<file path="config.mk">
export PLATFORM = asap7
export DESIGN_NAME = ir_nec_transmitter
export DESIGN_NICKNAME = d
export VERILOG_FILES = /design/src/rtl/ir_nec_pkg.sv /design/src/rtl/ir_nec_transmitter_carrier.sv /design/src/rtl/ir_nec_transmitter.sv
export SDC_FILE = /design/constraint.sdc
export NUM_CORES = 1
export LEC_CHECK = 0
export BUFFER_PORTS_ARGS = -buffer_cell BUFx2_ASAP7_75t_R
export CORE_MARGIN = 1.2
export CORE_UTILIZATION = 55
export CORNER = TC
export DETAILED_ROUTE_END_ITERATION = 8
export PLACE_DENSITY_LB_ADDON = 0.15
export RECOVER_POWER = 25
export SLEW_MARGIN = 20
export SYNTH_ARGS = -nofsm -noshare
export SYNTH_HDL_FRONTEND = slang
export SYNTH_HIERARCHICAL = 1
export SYNTH_MINIMUM_KEEP_SIZE = 0
export SYNTH_SLANG_ARGS = --single-unit
</file>
<file path="constraint.sdc">
# times in ps, capacitances in fF
create_clock -name CLOCK_50 -period 970 [get_ports CLOCK_50]
set_clock_uncertainty 20 [all_clocks]
set_input_delay 0 -clock CLOCK_50 [delete_from_list [all_inputs] [get_ports CLOCK_50]]
set_output_delay 0 -clock CLOCK_50 [all_outputs]
set_load 3 [all_outputs]
</file>
<file path="src/rtl/ir_nec_pkg.sv">
// Package: ir_nec_pkg
// Shared NEC infrared protocol definitions, used by the transmitter and by the
// receiver decoder.
//   - state encoding (4-bit codes)
//   - frame timing in NEC units (one unit is 562.5 us)
//   - helpers: is_mark() and nec_word()
package ir_nec_pkg;

  typedef logic [3:0] ir_state_t;

  localparam ir_state_t S_IDLE       = 4'd0;
  localparam ir_state_t S_LEAD_MARK  = 4'd1;
  localparam ir_state_t S_LEAD_SPACE = 4'd2;
  localparam ir_state_t S_BIT_MARK   = 4'd3;
  localparam ir_state_t S_BIT_SPACE  = 4'd4;
  localparam ir_state_t S_STOP_MARK  = 4'd5;
  localparam ir_state_t S_GAP        = 4'd6;
  localparam ir_state_t S_REP_MARK   = 4'd7;
  localparam ir_state_t S_REP_SPACE  = 4'd8;
  localparam ir_state_t S_REP_STOP   = 4'd9;
  localparam ir_state_t S_REP_GAP    = 4'd10;

  localparam int LEAD_MARK_U  = 16;
  localparam int LEAD_SPACE_U = 8;
  localparam int BIT_U        = 1;
  localparam int ONE_SPACE_U  = 3;
  localparam int REP_SPACE_U  = 4;
  localparam int NEC_BITS     = 32;

  // A mark is a state in which the carrier is emitted.
  function automatic logic is_mark(input ir_state_t s);
    return (s == S_LEAD_MARK) || (s == S_BIT_MARK) || (s == S_STOP_MARK) ||
           (s == S_REP_MARK)  || (s == S_REP_STOP);
  endfunction

  // Word on the wire, LSB first: address, ~address, command, ~command.
  function automatic logic [31:0] nec_word(input logic [7:0] addr, input logic [7:0] cmd);
    return {~cmd, cmd, ~addr, addr};
  endfunction

endpackage

</file>
<file path="src/rtl/ir_nec_transmitter_carrier.sv">
// Module: ir_carrier_gen
// Carrier generator with a 50% duty cycle. The carrier toggles every
// CARRIER_HALF clocks. A synchronous clear restarts the phase with carrier=1,
// so that each mark begins with the output high.
//   clk     in  system clock
//   reset   in  synchronous, active-high
//   clear   in  restart the phase; carrier is 1 after this edge
//   carrier out registered carrier square wave
module ir_carrier_gen #(
  parameter int CARRIER_HALF = 658
) (
  input  logic clk,
  input  logic reset,
  input  logic clear,
  output logic carrier
);
  localparam int CW = (CARRIER_HALF > 1) ? $clog2(CARRIER_HALF) : 1;
  localparam logic [CW-1:0] HALF_LAST = CW'(CARRIER_HALF - 1);

  logic [CW-1:0] phase;

  always_ff @(posedge clk) begin
    if (reset) begin
      phase   <= '0;
      carrier <= 1'b0;
    end else if (clear) begin
      phase   <= '0;
      carrier <= 1'b1;
    end else if (phase == HALF_LAST) begin
      phase   <= '0;
      carrier <= ~carrier;
    end else begin
      phase <= phase + 1'b1;
    end
  end
endmodule

</file>
<file path="src/rtl/ir_nec_transmitter.sv">
// Module: ir_nec_transmitter
// NEC infrared transmitter. It sends one frame {~cmd, cmd, ~addr, addr},
// LSB first, with a modulated carrier on IRDA_TXD.
//   CLOCK_50    in   system clock
//   reset       in   synchronous, active-high
//   start       in   request; accepted only while busy=0
//   address     in   [7:0] latched on an accepted start
//   command     in   [7:0] latched on an accepted start
//   send_hold   in   (IR_REPEAT_EN only) keep sending repeat frames
//   busy        out  frame period in progress
//   done        out  one-cycle pulse on the last cycle of the final period
//   IRDA_TXD    out  ir_envelope & carrier
//   ir_envelope out  unmodulated mark envelope
//   state_dbg   out  [3:0] current FSM state
// Optional macro IR_REPEAT_EN adds NEC repeat frames driven by send_hold.
//
// Handshake: start is taken on a rising edge only when busy=0. The next cycle
// shows busy=1. While busy=1, start is ignored and nothing is queued. This
// includes the done cycle, because busy is still high then.
module ir_nec_transmitter
  import ir_nec_pkg::*;
#(
  parameter int UNIT_CYCLES  = 28125,
  parameter int CARRIER_HALF = 658,
  parameter int FRAME_UNITS  = 192
) (
  input  logic       CLOCK_50,
  input  logic       reset,
  input  logic       start,
  input  logic [7:0] address,
  input  logic [7:0] command,
`ifdef IR_REPEAT_EN
  input  logic       send_hold,
`endif
  output logic       busy,
  output logic       done,
  output logic       IRDA_TXD,
  output logic       ir_envelope,
  output logic [3:0] state_dbg
);
  localparam int UW = (UNIT_CYCLES > 1) ? $clog2(UNIT_CYCLES) : 1;
  localparam logic [UW-1:0] UNIT_LAST  = UW'(UNIT_CYCLES - 1);
  localparam logic [7:0]    FRAME_LAST = 8'(FRAME_UNITS - 1);
  localparam logic [5:0]    LAST_BIT   = 6'(NEC_BITS - 1);

  ir_state_t     state, state_nx;
  logic [UW-1:0] unit_cnt;
  logic [4:0]    state_units;   // units already spent in the current state
  logic [7:0]    frame_units;   // units since the current period's leader
  logic [5:0]    bit_cnt;
  logic [31:0]   shreg;
  logic [4:0]    dur_last;
  logic          unit_last, seg_end, gap_end, adv, hold_req, carrier;

`ifdef IR_REPEAT_EN
  assign hold_req = send_hold;
`else
  assign hold_req = 1'b0;
`endif

  assign unit_last = (unit_cnt == UNIT_LAST);
  assign seg_end   = unit_last && (state_units == dur_last);
  // The gap length is not fixed. The gap ends when the whole period has elapsed.
  assign gap_end   = (state == S_GAP || state == S_REP_GAP) && unit_last &&
                     (frame_units == FRAME_LAST);
  assign done      = gap_end && !hold_req;
  assign state_dbg = state;
  assign IRDA_TXD  = ir_envelope & carrier;

  always_comb begin
    dur_last = 5'd0;
    case (state)
      S_LEAD_MARK:  dur_last = 5'(LEAD_MARK_U - 1);
      S_LEAD_SPACE: dur_last = 5'(LEAD_SPACE_U - 1);
      S_BIT_SPACE:  dur_last = shreg[0] ? 5'(ONE_SPACE_U - 1) : 5'(BIT_U - 1);
`ifdef IR_REPEAT_EN
      S_REP_MARK:   dur_last = 5'(LEAD_MARK_U - 1);
      S_REP_SPACE:  dur_last = 5'(REP_SPACE_U - 1);
`endif
      default:      dur_last = 5'(BIT_U - 1);
    endcase
  end

  always_comb begin
    state_nx = state;
    case (state)
      S_IDLE:       if (start)   state_nx = S_LEAD_MARK;
      S_LEAD_MARK:  if (seg_end) state_nx = S_LEAD_SPACE;
      S_LEAD_SPACE: if (seg_end) state_nx = S_BIT_MARK;
      S_BIT_MARK:   if (seg_end) state_nx = S_BIT_SPACE;
      S_BIT_SPACE:  if (seg_end) state_nx = (bit_cnt == LAST_BIT) ? S_STOP_MARK : S_BIT_MARK;
      S_STOP_MARK:  if (seg_end) state_nx = S_GAP;
`ifdef IR_REPEAT_EN
      S_GAP:        if (gap_end) state_nx = hold_req ? S_REP_MARK : S_IDLE;
      S_REP_MARK:   if (seg_end) state_nx = S_REP_SPACE;
      S_REP_SPACE:  if (seg_end) state_nx = S_REP_STOP;
      S_REP_STOP:   if (seg_end) state_nx = S_REP_GAP;
      S_REP_GAP:    if (gap_end) state_nx = hold_req ? S_REP_MARK : S_IDLE;
`else
      S_GAP:        if (gap_end) state_nx = S_IDLE;
`endif
      default:      state_nx = S_IDLE;
    endcase
  end

  // Every transition out of a busy state changes the state code.
  assign adv = (state != S_IDLE) && (state_nx != state);

  always_ff @(posedge CLOCK_50) begin
    if (reset) begin
      state       <= S_IDLE;
      unit_cnt    <= '0;
      state_units <= '0;
      frame_units <= '0;
      bit_cnt     <= '0;
      shreg       <= '0;
      busy        <= 1'b0;
      ir_envelope <= 1'b0;
    end else begin
      state       <= state_nx;
      ir_envelope <= is_mark(state_nx);
      if (state == S_IDLE) begin
        if (start) begin
          shreg       <= nec_word(address, command);
          bit_cnt     <= '0;
          unit_cnt    <= '0;
          state_units <= '0;
          frame_units <= '0;
          busy        <= 1'b1;
        end
      end else begin
        if (unit_last) begin
          unit_cnt    <= '0;
          state_units <= adv ? 5'd0 : state_units + 1'b1;
          // A repeat period measures its length from its own leader mark.
          frame_units <= (adv && state_nx == S_REP_MARK) ? 8'd0 : frame_units + 1'b1;
        end else begin
          unit_cnt <= unit_cnt + 1'b1;
        end
        if (adv && state == S_BIT_SPACE) begin
          shreg   <= shreg >> 1;
          bit_cnt <= bit_cnt + 1'b1;
        end
        if (adv && state_nx == S_IDLE) busy <= 1'b0;
      end
    end
  end

  // Restart the carrier phase on entry to each mark. Every mark follows a non-mark.
  ir_carrier_gen #(.CARRIER_HALF(CARRIER_HALF)) u_carrier (
    .clk     (CLOCK_50),
    .reset   (reset),
    .clear   (is_mark(state_nx) && !is_mark(state)),
    .carrier (carrier)
  );

endmodule
</file>
After elaboration in Yosys (flattened, before gate mapping)
Index checks and enable logic that the tools add are counted.

Output and inout port bits: 8. Input port bits: 19. Word-level logic and storage cells: 102. Register bits after elaboration: 83.

$add $sub $neg: 5. Reductions and logical operators: 29. Multiplexer cells: 33. Equal/unequal tests: 21. Bitwise logic cells: 4.

Operators with widths (number): $mux W32 (3); $mux W15 (3); $mux W8 (4); $mux W4 (7); $pmux W4 S7 (1); $eq A4 B3 Y1 const B (6); $mux W5 (4); $mux W6 (3); $not A8 Y8 (2); $add A15 B1 Y15 const B (1); $eq A15 B15 Y1 const B (1); $eq A4 B2 Y1 const B (3); $eq A4 B4 Y1 const B (3); $pmux W4 S3 (1); $add A10 B1 Y10 const B (1); $eq A10 B10 Y1 const B (1); $logic_or A1 B1 Y1 (9); $add A8 B1 Y8 const B (1); $eq A4 B1 Y1 const B (2); $eq A8 B8 Y1 const B (1); $logic_and A1 B1 Y1 (8); $logic_not A4 Y1 (2); $reduce_bool A2 Y1 (4); $add A6 B1 Y6 const B (1); other kinds (14) (20).

Logic depth before layout (Yosys ltp)
Gate-level depths: netlist (run 1).

Depth after elaboration: 13. Depth in mapped cells: 11. Mapped depth without buffers: 9.

Hierarchy
The synthesis (run 1) kept the hierarchy.

Modules (own cells, without submodules): ir_nec_transmitter (instances 1, cells an instance 463, area each 58.524 um2, seq. area each 20.412 um2); ir_carrier_gen (instances 1, cells an instance 52, area each 7.028 um2, seq. area each 3.208 um2).

Worst setup path after synthesis (run 1)
No wires, ideal clock.

Path kind: flip-flop to flip-flop. Start: reg unit_cnt[13]. End: reg shreg[31]. Stages on the path, launching flop included: 11. Data required time: 928.5 ps. Buffers on the path: 3. Period minus slack after synthesis: 395.8 ps. Data arrival time: 354.3 ps. Slack: 574.2 ps. Library setup time: 21.5 ps. Cells stage by stage: DFFHQNx1 -> OR2x2 -> OR5x1 -> OR3x1 -> OR5x1 -> BUFx3 -> OA21x2 -> BUFx6f -> BUFx12f -> OR3x1 -> AOI21x1.

Cells in the longest elaborated chain, start to end: 10. Elaborated cells between the ends (all ways): 16. Those cells by class: 2 x eq/ne; 7 x mux; 7 x reduce/logical.

RTL lines: start, declared (RTL line ir_nec_transmitter.sv:47) `logic [UW-1:0] unit_cnt;`; start signal, assigned (RTL line ir_nec_transmitter.sv:138) `unit_cnt <= unit_cnt + 1'b1;`; $eq A15 B15 Y1 (*) (RTL line ir_nec_transmitter.sv:61) `assign unit_last = (unit_cnt == UNIT_LAST);`; $logic_and A1 B1 Y1 (2 in series) (RTL line ir_nec_transmitter.sv:64) `assign gap_end = (state == S_GAP || state == S_REP_GAP) && unit_last &&`; $mux W4 (RTL line ir_nec_transmitter.sv:100) `S_GAP: if (gap_end) state_nx = S_IDLE;`; $pmux W4 S7 (*) (RTL line ir_nec_transmitter.sv:86) `case (state)`; $ne A4 B4 Y1 (*) (RTL line ir_nec_transmitter.sv:107) `assign adv = (state != S_IDLE) && (state_nx != state);`; $logic_and A1 B1 Y1 (*) (RTL line ir_nec_transmitter.sv:107); $logic_and A1 B1 Y1 (*) (RTL line ir_nec_transmitter.sv:140) `if (adv && state == S_BIT_SPACE) begin`; $reduce_bool A2 Y1 (no source line) (*); $reduce_and A2 Y1 (no source line) (*); end signal, assigned (RTL line ir_nec_transmitter.sv:124) `shreg <= nec_word(address, command);`; end signal, assigned (RTL line ir_nec_transmitter.sv:141) `shreg <= shreg >> 1;`; end, declared (RTL line ir_nec_transmitter.sv:51) `logic [31:0] shreg;`.

Every way passes the cells marked *; elsewhere a longest branch is shown, timed or not. A chain may end at the register's enable or synchronous reset.

Worst setup path in the final report (run 1)
Start: reg state[2], in the netlist state_dbg[2]. End: reg shreg[21].

Cells in the longest elaborated chain, start to end: 11. Elaborated cells between the ends (all ways): 30. Those cells by class: 10 x eq/ne; 10 x mux; 10 x reduce/logical.

RTL lines: start, declared (RTL line ir_nec_transmitter.sv:46) `ir_state_t state, state_nx;`; start signal, assigned (RTL line ir_nec_transmitter.sv:120) `state <= state_nx;`; $eq A4 B3 Y1, or another cell as far along (RTL line ir_nec_transmitter.sv:72, ir_nec_transmitter.sv:86, ir_nec_transmitter.sv:140); $pmux W4 S3 / $logic_or A1 B1 Y1 (equally long branches) (RTL line ir_nec_transmitter.sv:72, ir_nec_transmitter.sv:64); $eq A5 B5 Y1 / $logic_and A1 B1 Y1 (equally long branches) (RTL line ir_nec_transmitter.sv:62, ir_nec_transmitter.sv:64); $logic_and A1 B1 Y1 (on tied branches) (RTL line ir_nec_transmitter.sv:62, ir_nec_transmitter.sv:64); $mux W4, or another cell as far along (RTL line ir_nec_transmitter.sv:92) `S_STOP_MARK: if (seg_end) state_nx = S_GAP;`; $pmux W4 S7 (RTL line ir_nec_transmitter.sv:86); $ne A4 B4 Y1 (RTL line ir_nec_transmitter.sv:107); $logic_and A1 B1 Y1 (RTL line ir_nec_transmitter.sv:107); $logic_and A1 B1 Y1 (RTL line ir_nec_transmitter.sv:140); $reduce_bool A2 Y1 (no source line); $reduce_and A2 Y1 (no source line).

Several ways; a longest one is shown, not always the timed one.

==> flow_summary.ini, run 1 <==
[run_status]
outcome = complete, no violations

[critical_path]
worstSetupStartpointType = flop
rr_startpoint = state_dbg[2]
required_ps = 1013
critical_path_class = reg -> reg
r2r-end = shreg[21]
rr_worst_depth = 7
arrival_ps = 670
worstPathMaxFanout = 38
reg2reg_slack_ps = 343
critPathCaptureType = flop

[clock_tree]
cts_tree = done
clk_latency_ps = 66
cts_resized = 0
clock_sink_count = 81
clk_pin_slew_ps = 28
ctsLongestPathBuffers = 2
htree_levels = 3
numCtsBuffers = 9
cts_root_buf = BUFx4

[yosys]
syn_area_um2 = 65.55
yosysTopAreaCell = DFFHQNx1
synth_top_area_share_pct = 36.03
ys.flop_type = DFFHQNx1
ys_types = 37
async_flop_share_pct = 0
postSynthCellCount = 515
ys_warn_count = 33
synth_nets = 534
avgSynthCellArea_um2 = 0.1273
yosysSeqAreaShare_pct = 36.03
synth_seq_cells = 81
ys_top_cells_by_area = DFFHQNx1, NAND2x1, OA211x2, OA21x2, AOI211x1

[drt]
routed_wl_mm = 1.180
wl_m4_um = 79
highest_layer = M5
vias = 4771
wl_per_cell_um = 1.743
via_per_inst = 7.047
first_iter_violations = 131
postRouteAntennaNets = 0
route.m3.wl_um = 610
first_pass_iters = 4
post-route-drc-count = 0
wl_m2_um = 464

[cells_and_area]
final_cell_mix = BUFx2, DFFHQNx1, NAND2x1, INVx1, OA21x2
postLayoutCellArea_um2 = 75.13
n_antenna_cell = 0
areaGrowthSynthToFinish_pct = 14.61
final_common_cell = BUFx2
finalNetCount = 613
nFillCells = 589
final_layout_size_suffix_gt1_share_pct = 40.90

[sta]
fin_crit_sh_pct = 64.61
report.final.slew_viol_count = 0
max_freq_mhz = 1596
period_needed_ps = 626.7
tns_ps = 0
rsz0062_at_grt = no
tightest_slew_ps = 230.8
slew_headroom_pct = 27.89
setup_viol = 0
hold_viol_final = 0

[die]
core_um2 = 114.3
num_rows = 39
start_util_pct = 57.35
dieArea_um2 = 177.3
die_h_um = 13.32
die_w_um = 13.32
io_pins = 27

[global_routing]
grt_pass1_wl_mm = 1.969
grt_max_degree = 41
grt_pass1_vias = 4519
grt_usage_pct = 8.251
grt_overflow = 0

[pwr]
pwr-share-clk_pct = 37.9
p_switching_mw = 0.05986
ir_worst_vdd_uv = 1873
power_frac_seq_pct = 46.3
power.density_nw_per_um2 = 3059
comb_power_share_pct = 15.7
p_sw_share_pct = 26.04
p_int_mw = 0.1699
power_leakage_nw = 66.09

[hold_path]
min_to = state_dbg[1]
hp-start = reset
holdPathStages = 4
worstHoldPathType = in -> reg

[placement]
dpl_cell_area_um2 = 67.21
gp_congestion = 0.5371
hpwl_um = 741.1
io_buffers = 25

[flow_run]
drv_cap = 0
==> worst max-delay path, cell delays in order, from the launching register on <==
cell,delay [ps]
DFFHQNx1,110
AND3x1,132
BUFx2,102
AND2x2,43
AO21x1,107
OA211x2,54
AOI211x1,13
BUFx2,31
==> synthesized netlist by cell type (5+ instances only) <==
cell / n
OAI21x1: 12
OA21x2: 38
OR4x1: 14
AOI211x1: 18
OR2x2: 17
AND3x1: 18
OA211x2: 35
AND2x2: 27
XOR2x2: 5
AOI21x1: 18
NAND2x1: 49
BUFx2: 23
INVx1: 44
NOR2x1: 28
OR5x1: 9
DFFHQNx1: 81
AO21x1: 16
OR3x1: 30
==> stage by stage <==
| stage | hold slack [ps] | power [mW] | setup WS [ps] | std cells | util (%) |
|---|---|---|---|---|---|
| after CTS | 1.215 | 0.2309 | 396.2 | 677 | 65.84 |
| after global placement | 11.82 | 0.1405 | 413.9 | 589 | 58.81 |
| after global routing | 1.934 | 0.2364 | 316.4 | 677 | 65.74 |
| after detailed placement | 12.04 | 0.1408 | 409.9 | 589 | 58.81 |
| after floorplan | -10.96 | 0.1382 | 574.2 | 515 | - |
| final | 2.510 | 0.2299 | 343.3 | 677 | 65.74 |
==> worst max-delay path by stage <==
stage / start / end / slack, ps / cells past startpoint
after floorplan: unit_cnt[13] / shreg[31] / 574 / 10
after global placement: state_dbg[2] / shreg[24] / 414 / 6
after detailed placement: state_dbg[2] / shreg[29] / 410 / 6
after CTS: state_dbg[2] / shreg[2] / 396 / 7
after global routing: state_dbg[2] / shreg[17] / 316 / 7
final: state_dbg[2] / shreg[21] / 343 / 7
==> cell families (layout without fill, tap and decap cells) <==
logic type / after synthesis / count (layout) / share of synthesized area [%]
buf+inv: 77 / 161 / 7.206
simple gates: 203 / 203 / 28.36
other cells: 1 / 1 / 0.06673
compound gates: 145 / 145 / 26.38
flops: 81 / 81 / 36.03
xor+xnor: 8 / 8 / 1.957
==> area by class of cell <==
type                            instances  area, µm²  share of cell area, %
Clock buffer                           13      2.202                  2.930
Clock inverter                          3     0.5832                 0.7762
Inverter                               46      2.012                  2.678
Multi-Input combinational cell        356      37.16                  49.47
Sequential cell                        81      23.62                  31.44
Tap cell                               78      2.274                  3.027
Tie cell                                1    0.04374                0.05822
Timing Repair Buffer                   99      7.232                  9.625
==> flip-flops by register name, indices dropped and copies added (netlist names) <==
name               count
shreg                 32
unit_cnt              15
u_carrier/phase       10
frame_units            8
bit_cnt                6
state_units            5
state_dbg              2
busy                   1
ir_envelope            1
u_carrier/carrier      1
==> power groups by stage <==
stage	Sequential [mW]	Clock, mW	Combinational [mW]
2_1_floorplan	0.110	0	0.0281
3_3_place_gp	0.111	0	0.0297
3_5_place_dp	0.111	0	0.0300
4_1_cts	0.107	0.0882	0.0361
5_1_grt	0.107	0.0915	0.0380
6_report	0.107	0.0871	0.0362
==> what timing repair did <==
action,CTS,global route
hold buffers,72,0
setup buffers,0,0
endpoints found under the hold margin,57,0
==> layer usage <==
metal  GRT usage, %  vias to the layer above
M5            1.894                        0
M1                -                     1960
M6                0                        0
M4            2.862                       27
M3            17.10                      183
M7                0                        -
M2            18.18                     2601
Note: power is estimated with default switching activity, not from simulation.
==> run 2: changes to the inputs <==
==> constraint.sdc (replaced) <==
# times in ps, capacitances in fF
create_clock -name CLOCK_50 -period 599 [get_ports CLOCK_50]
set_clock_uncertainty 20 [all_clocks]
set_input_delay 0 -clock CLOCK_50 [delete_from_list [all_inputs] [get_ports CLOCK_50]]
set_output_delay 0 -clock CLOCK_50 [all_outputs]
set_load 3 [all_outputs]
==> flow_summary.ini, run 2 (synthesized netlist as in run 1, its figures left out) <==
[run_status]
outcome = complete, no violations

[die]
core_um2 = 114.3
die_w_um = 13.32
dieArea_um2 = 177.3
die_h_um = 13.32
num_rows = 39
start_util_pct = 57.35
io_pins = 27

[hold_path]
hp-start = reset
holdPathStages = 4
min_to = state_dbg[1]
worstHoldPathType = in -> reg

[pwr]
ir_worst_vdd_uv = 1938
power.density_nw_per_um2 = 4402
power_leakage_nw = 64.69
power_mw = 0.3263

[placement]
pre_cts_slack_ps = 107.9
gp_congestion = 0.5487
io_buffers = 25
hpwl_um = 761.4

[critical_path]
critPathCaptureType = flop
slowest_delay_ps = 98
rr_startpoint = ir_envelope
crit_family = compound AO/OA/AOI/OAI gates
r2r-end = shreg[2]
rr_worst_depth = 8
crit_slowest_cell = AO21x1
worstPathMaxFanout = 37
required_ps = 631
crit_top_cell = AO21x1
path_cells = INVx1 > OR4x1 > AO21x1 > AND5x1 > AO21x1 > OA211x2 > AOI211x1 > BUFx2
arrival_ps = 562
critical_path_class = reg -> reg
reg2reg_slack_ps = 70
worstSetupStartpointType = flop
crit_buf_inv = 2

[drt]
post-route-drc-count = 0
highest_layer = M5
routed_wl_mm = 1.182
via_per_inst = 7.046
route.m3.wl_um = 596
first_iter_violations = 98
vias = 4784
postRouteAntennaNets = 0
wl_per_cell_um = 1.741
first_pass_iters = 4
wl_m4_um = 83
wl_m2_um = 469

[cells_and_area]
largest_reg_flops = 32
final_common_cell = BUFx2
n_antenna_cell = 0
reg.largest.list = shreg: 32 flops, unit_cnt: 15 flops, u_carrier/phase: 10 flops
nFillCells = 578
final_cell_mix = BUFx2, DFFHQNx1, NAND2x1, INVx1, OA21x2
areaGrowthSynthToFinish_pct = 13.08
final_layout_size_suffix_gt1_share_pct = 41.10
largest_register = shreg
finalNetCount = 616
final_util_pct = 64.86

[sta]
tns_ps = 0
layout_setup_ws_ps = 69.54
period_needed_ps = 529.5
fin_crit_sh_pct = 88.39
max_freq_mhz = 1889
hold_viol_final = 0
report.final.slew_viol_count = 0
setup_viol = 0
tightest_slew_ps = 230.7
slew_headroom_pct = 27.89
rsz0062_at_grt = no

[global_routing]
grt_pass1_wl_mm = 2.017
grt_max_degree = 58
grt_overflow = 0
grt_usage_pct = 8.345
grt_pass1_vias = 4618

[clock_tree]
cts_root_buf = BUFx4
ctsLongestPathBuffers = 2
cts_tree = done
htree_levels = 3
numCtsBuffers = 9
postCtsSetupBuffers = 0
clock_sink_count = 81
clk_latency_ps = 64
cts_resized = 0
clk_pin_slew_ps = 24

[flow_run]
drv_cap = 0
-- run 2: area by class of cell --
| class | count | area (µm²) | area share [%] |
|---|---|---|---|
| clock buffers | 13 | 1.385 | 1.869 |
| clock inverters | 2 | 0.1458 | 0.1967 |
| inverters | 46 | 2.012 | 2.714 |
| multi-input cells | 356 | 37.16 | 50.14 |
| flip-flops and latches | 81 | 23.62 | 31.86 |
| well taps | 78 | 2.274 | 3.068 |
| tie cells | 1 | 0.04374 | 0.05901 |
| repair buffers | 102 | 7.480 | 10.09 |
-- run 2: where the power goes --
group | internal, mW | switching [mW] | total [mW]
logic | 0.0296 | 0.0293 | 0.0589
clock network | 0.0417 | 0.0532 | 0.0948
registers | 0.168 | 0.00454 | 0.173
total | 0.239 | 0.0870 | 0.326
-- run 2: worst max-delay path by stage --
stage | start | end | slack (ps) | depth (start not counted)
after floorplan | unit_cnt[13] | shreg[31] | 203 | 10
after detailed placement | ir_envelope | shreg[8] | 108 | 7
after global routing | ir_envelope | shreg[2] | 54 | 8
after global placement | ir_envelope | shreg[14] | 113 | 7
final | ir_envelope | shreg[2] | 70 | 8
after CTS | ir_envelope | shreg[2] | 93 | 8
-- run 2: tightest hold or removal path, delay by kind of cell --
| kind | cells | cell delay (ps) |
|---|---|---|
| buf+inv | 3 | 80 |
| compound gates | 1 | 20 |
-- run 2: repair_timing --
| item | in CTS | in global routing |
|---|---|---|
| endpoints found under the setup margin | 0 | 0 |
| hold endpoints to repair | 53 | 0 |
| hold buffers | 72 | 0 |
-- run 2: metrics by stage --
step | hold WS, ps | instance area [µm²] | std cells
4_1_cts | 5.910 | 74.20 | 679
2_1_floorplan | -10.96 | 65.55 | 515
6_report | 2.629 | 74.12 | 679
3_5_place_dp | 13.99 | 67.42 | 592
3_3_place_gp | 13.24 | 67.42 | 592
5_1_grt | 8.695 | 74.12 | 679
-- run 2: metal layers --
layer | vias to the layer above | GRT usage, %
M1 | 1965 | -
M2 | 2551 | 18.31
M3 | 237 | 17.51
M4 | 31 | 1.930
M5 | 0 | 2.692
M6 | 0 | 0
M7 | - | 0
==> run 3: changes to the inputs <==
--- a/config.mk
+++ b/config.mk
@@ -12,9 +12,8 @@
 export DETAILED_ROUTE_END_ITERATION = 8
 export PLACE_DENSITY_LB_ADDON = 0.15
 export RECOVER_POWER = 25
+export SKIP_LAST_GASP = 1
 export SLEW_MARGIN = 20
 export SYNTH_ARGS = -nofsm -noshare
 export SYNTH_HDL_FRONTEND = slang
-export SYNTH_HIERARCHICAL = 1
-export SYNTH_MINIMUM_KEEP_SIZE = 0
 export SYNTH_SLANG_ARGS = --single-unit
==> flow_summary.ini, run 3 <==
[cells_and_area]
n_antenna_cell = 0
largest_reg_flops = 32
final_common_cell = BUFx2
reg.largest.list = shreg: 32 flops, unit_cnt: 15 flops, u_carrier.phase: 10 flops
nFillCells = 625
final_cell_mix = BUFx2, DFFHQNx1, INVx1, AO21x1, OR3x1
finalNetCount = 622
final_util_pct = 64.14
largest_register = shreg
regArea_um2 = 23.62
final_layout_size_suffix_gt1_share_pct = 35.86
areaGrowthSynthToFinish_pct = 13.42
multi_input_area_um2 = 38.05

[pwr]
power.density_nw_per_um2 = 4904
ir_worst_vdd_uv = 3727
power_leakage_nw = 64.98

[global_routing]
grt_usage_pct = 8.521
grt_max_degree = 53
grt_pass1_vias = 4538
grt_pass1_wl_mm = 2.042
grt_overflow = 0

[sta]
slew_headroom_pct = 38.34
max_freq_mhz = 1924
hold_viol_final = 0
setup_viol = 0
tightest_slew_ps = 197.3
report.final.slew_viol_count = 0
tns_ps = 0
fin_crit_sh_pct = 86.77
holdWs_ps = 2.739
rsz0062_at_grt = no
period_needed_ps = 519.8

[yosys]
synth_top_area_share_pct = 35.28
synth_seq_cells = 81
yosysMostFrequentCell = DFFHQNx1
yosys-top-cells-count = DFFHQNx1, INVx1, AO21x1
synth_nets = 554
async_flop_share_pct = 0
ys_warn_count = 1
ys_top_cells_by_area = DFFHQNx1, AOI211x1, AO21x1, OR3x1, NAND2x1
yosysSeqAreaShare_pct = 35.28
ys.flop_type = DFFHQNx1
yosysTopAreaCell = DFFHQNx1
postSynthCellCount = 535
avgSynthCellArea_um2 = 0.1251
ys_types = 40
syn_area_um2 = 66.95

[die]
dieArea_um2 = 180.4
io_pins = 27
core_um2 = 118.4
die_h_um = 13.43
die_w_um = 13.43
num_rows = 40
start_util_pct = 56.55

[clock_tree]
htree_levels = 3
cts_root_buf = BUFx4
ctsLongestPathBuffers = 2
cts_resized = 0
cts_tree = done
clock_sink_count = 81
clk_pin_slew_ps = 27
clk_latency_ps = 66
numCtsBuffers = 9

[drt]
wl_per_cell_um = 1.760
routed_wl_mm = 1.211
vias = 4780
first_iter_violations = 122
post-route-drc-count = 0
postRouteAntennaNets = 0
via_per_inst = 6.948
first_pass_iters = 3

[critical_path]
arrival_ps = 555
worstPathMaxFanout = 18
worstSetupStartpointType = flop
crit_slowest_cell = DFFHQNx1
path_cells = INVx1 > OA211x2 > AO32x1 > OA211x2 > AND2x4 > AO21x1 > OA211x2 > AOI211x1 > BUFx2
rr_worst_depth = 9
cp-startpoint = state_dbg[2]
required_ps = 634
critPathCaptureType = flop
critical_path_class = reg -> reg
rr_startpoint = state_dbg[2]
crit_top_cell = OA211x2
slowest_delay_ps = 94

[hold_path]
hp-start = reset
worstHoldPathType = in -> reg
holdPathStages = 3

[run_status]
outcome = complete, no violations

[placement]
hpwl_um = 779.5
gp_congestion = 0.5185
io_buffers = 25

[flow_run]
drv_cap = 0
-- run 3: layout make-up --
class / count / area share [%]
clock buffers: 14 / 3.360
flip-flops and latches: 81 / 31.11
repair buffers: 91 / 8.871
clock inverters: 2 / 0.2496
multi-input cells: 364 / 50.12
well taps: 80 / 3.072
tie cells: 1 / 0.05760
inverters: 55 / 3.168
-- run 3: cell families after synthesis --
kind of cell,after synthesis,share of synthesized area [%]
AOI/OAI and AO/OA,151,27.13
xor gates and xnor gates,8,1.938
buffers and inverters,89,7.818
DFF,81,35.28
other,1,0.06533
and+or+nand+nor,205,27.77
-- run 3: through the flow --
step	std cells	cell area, µm²	power (mW)	setup WS (ps)
final	688	75.93	0.3724	79.25
after global routing	688	75.93	0.3815	61.63
after CTS	688	75.98	0.3734	100.7
after detailed placement	610	68.72	0.2219	129.0
after global placement	610	68.72	0.2215	134.4
after floorplan	535	66.95	0.2175	203.7
-- run 3: metal layers --
layer  global-route usage [%]  wire length, µm
M2                      19.57              493
M3                      16.98              603
M5                      3.008               38
M7                          0                0
M4                      1.978               77
M6                          0                0
-- run 3: what timing repair did --
item | 4_1_cts | 5_1_grt
setup buffers | 0 | 0
endpoints found under the hold margin | 50 | 0
hold buffers | 62 | 0
-- run 3: path summary, 6_finish.rpt --
path | to | slack (ps)
worst min register to register | state_units[4] | 38
worst min-delay path | frame_units[3] | 3
worst max register to register | shreg[23] | 79
worst max-delay path | shreg[23] | 79
-- run 3: critical path, delay by kind of cell, from the launching register on --
family / cells / cell delay (ps)
compound gates: 6 / 275
flops: 1 / 94
simple gates: 1 / 33
buf+inv: 2 / 82
-- run 3: where the power goes --
group	internal (mW)	leakage, nW	switching, mW
combinational	0.0258	43.1	0.0265
sequential	0.166	18.0	0.00452
clock	0.0885	3.90	0.0609
total	0.280	65.0	0.0918
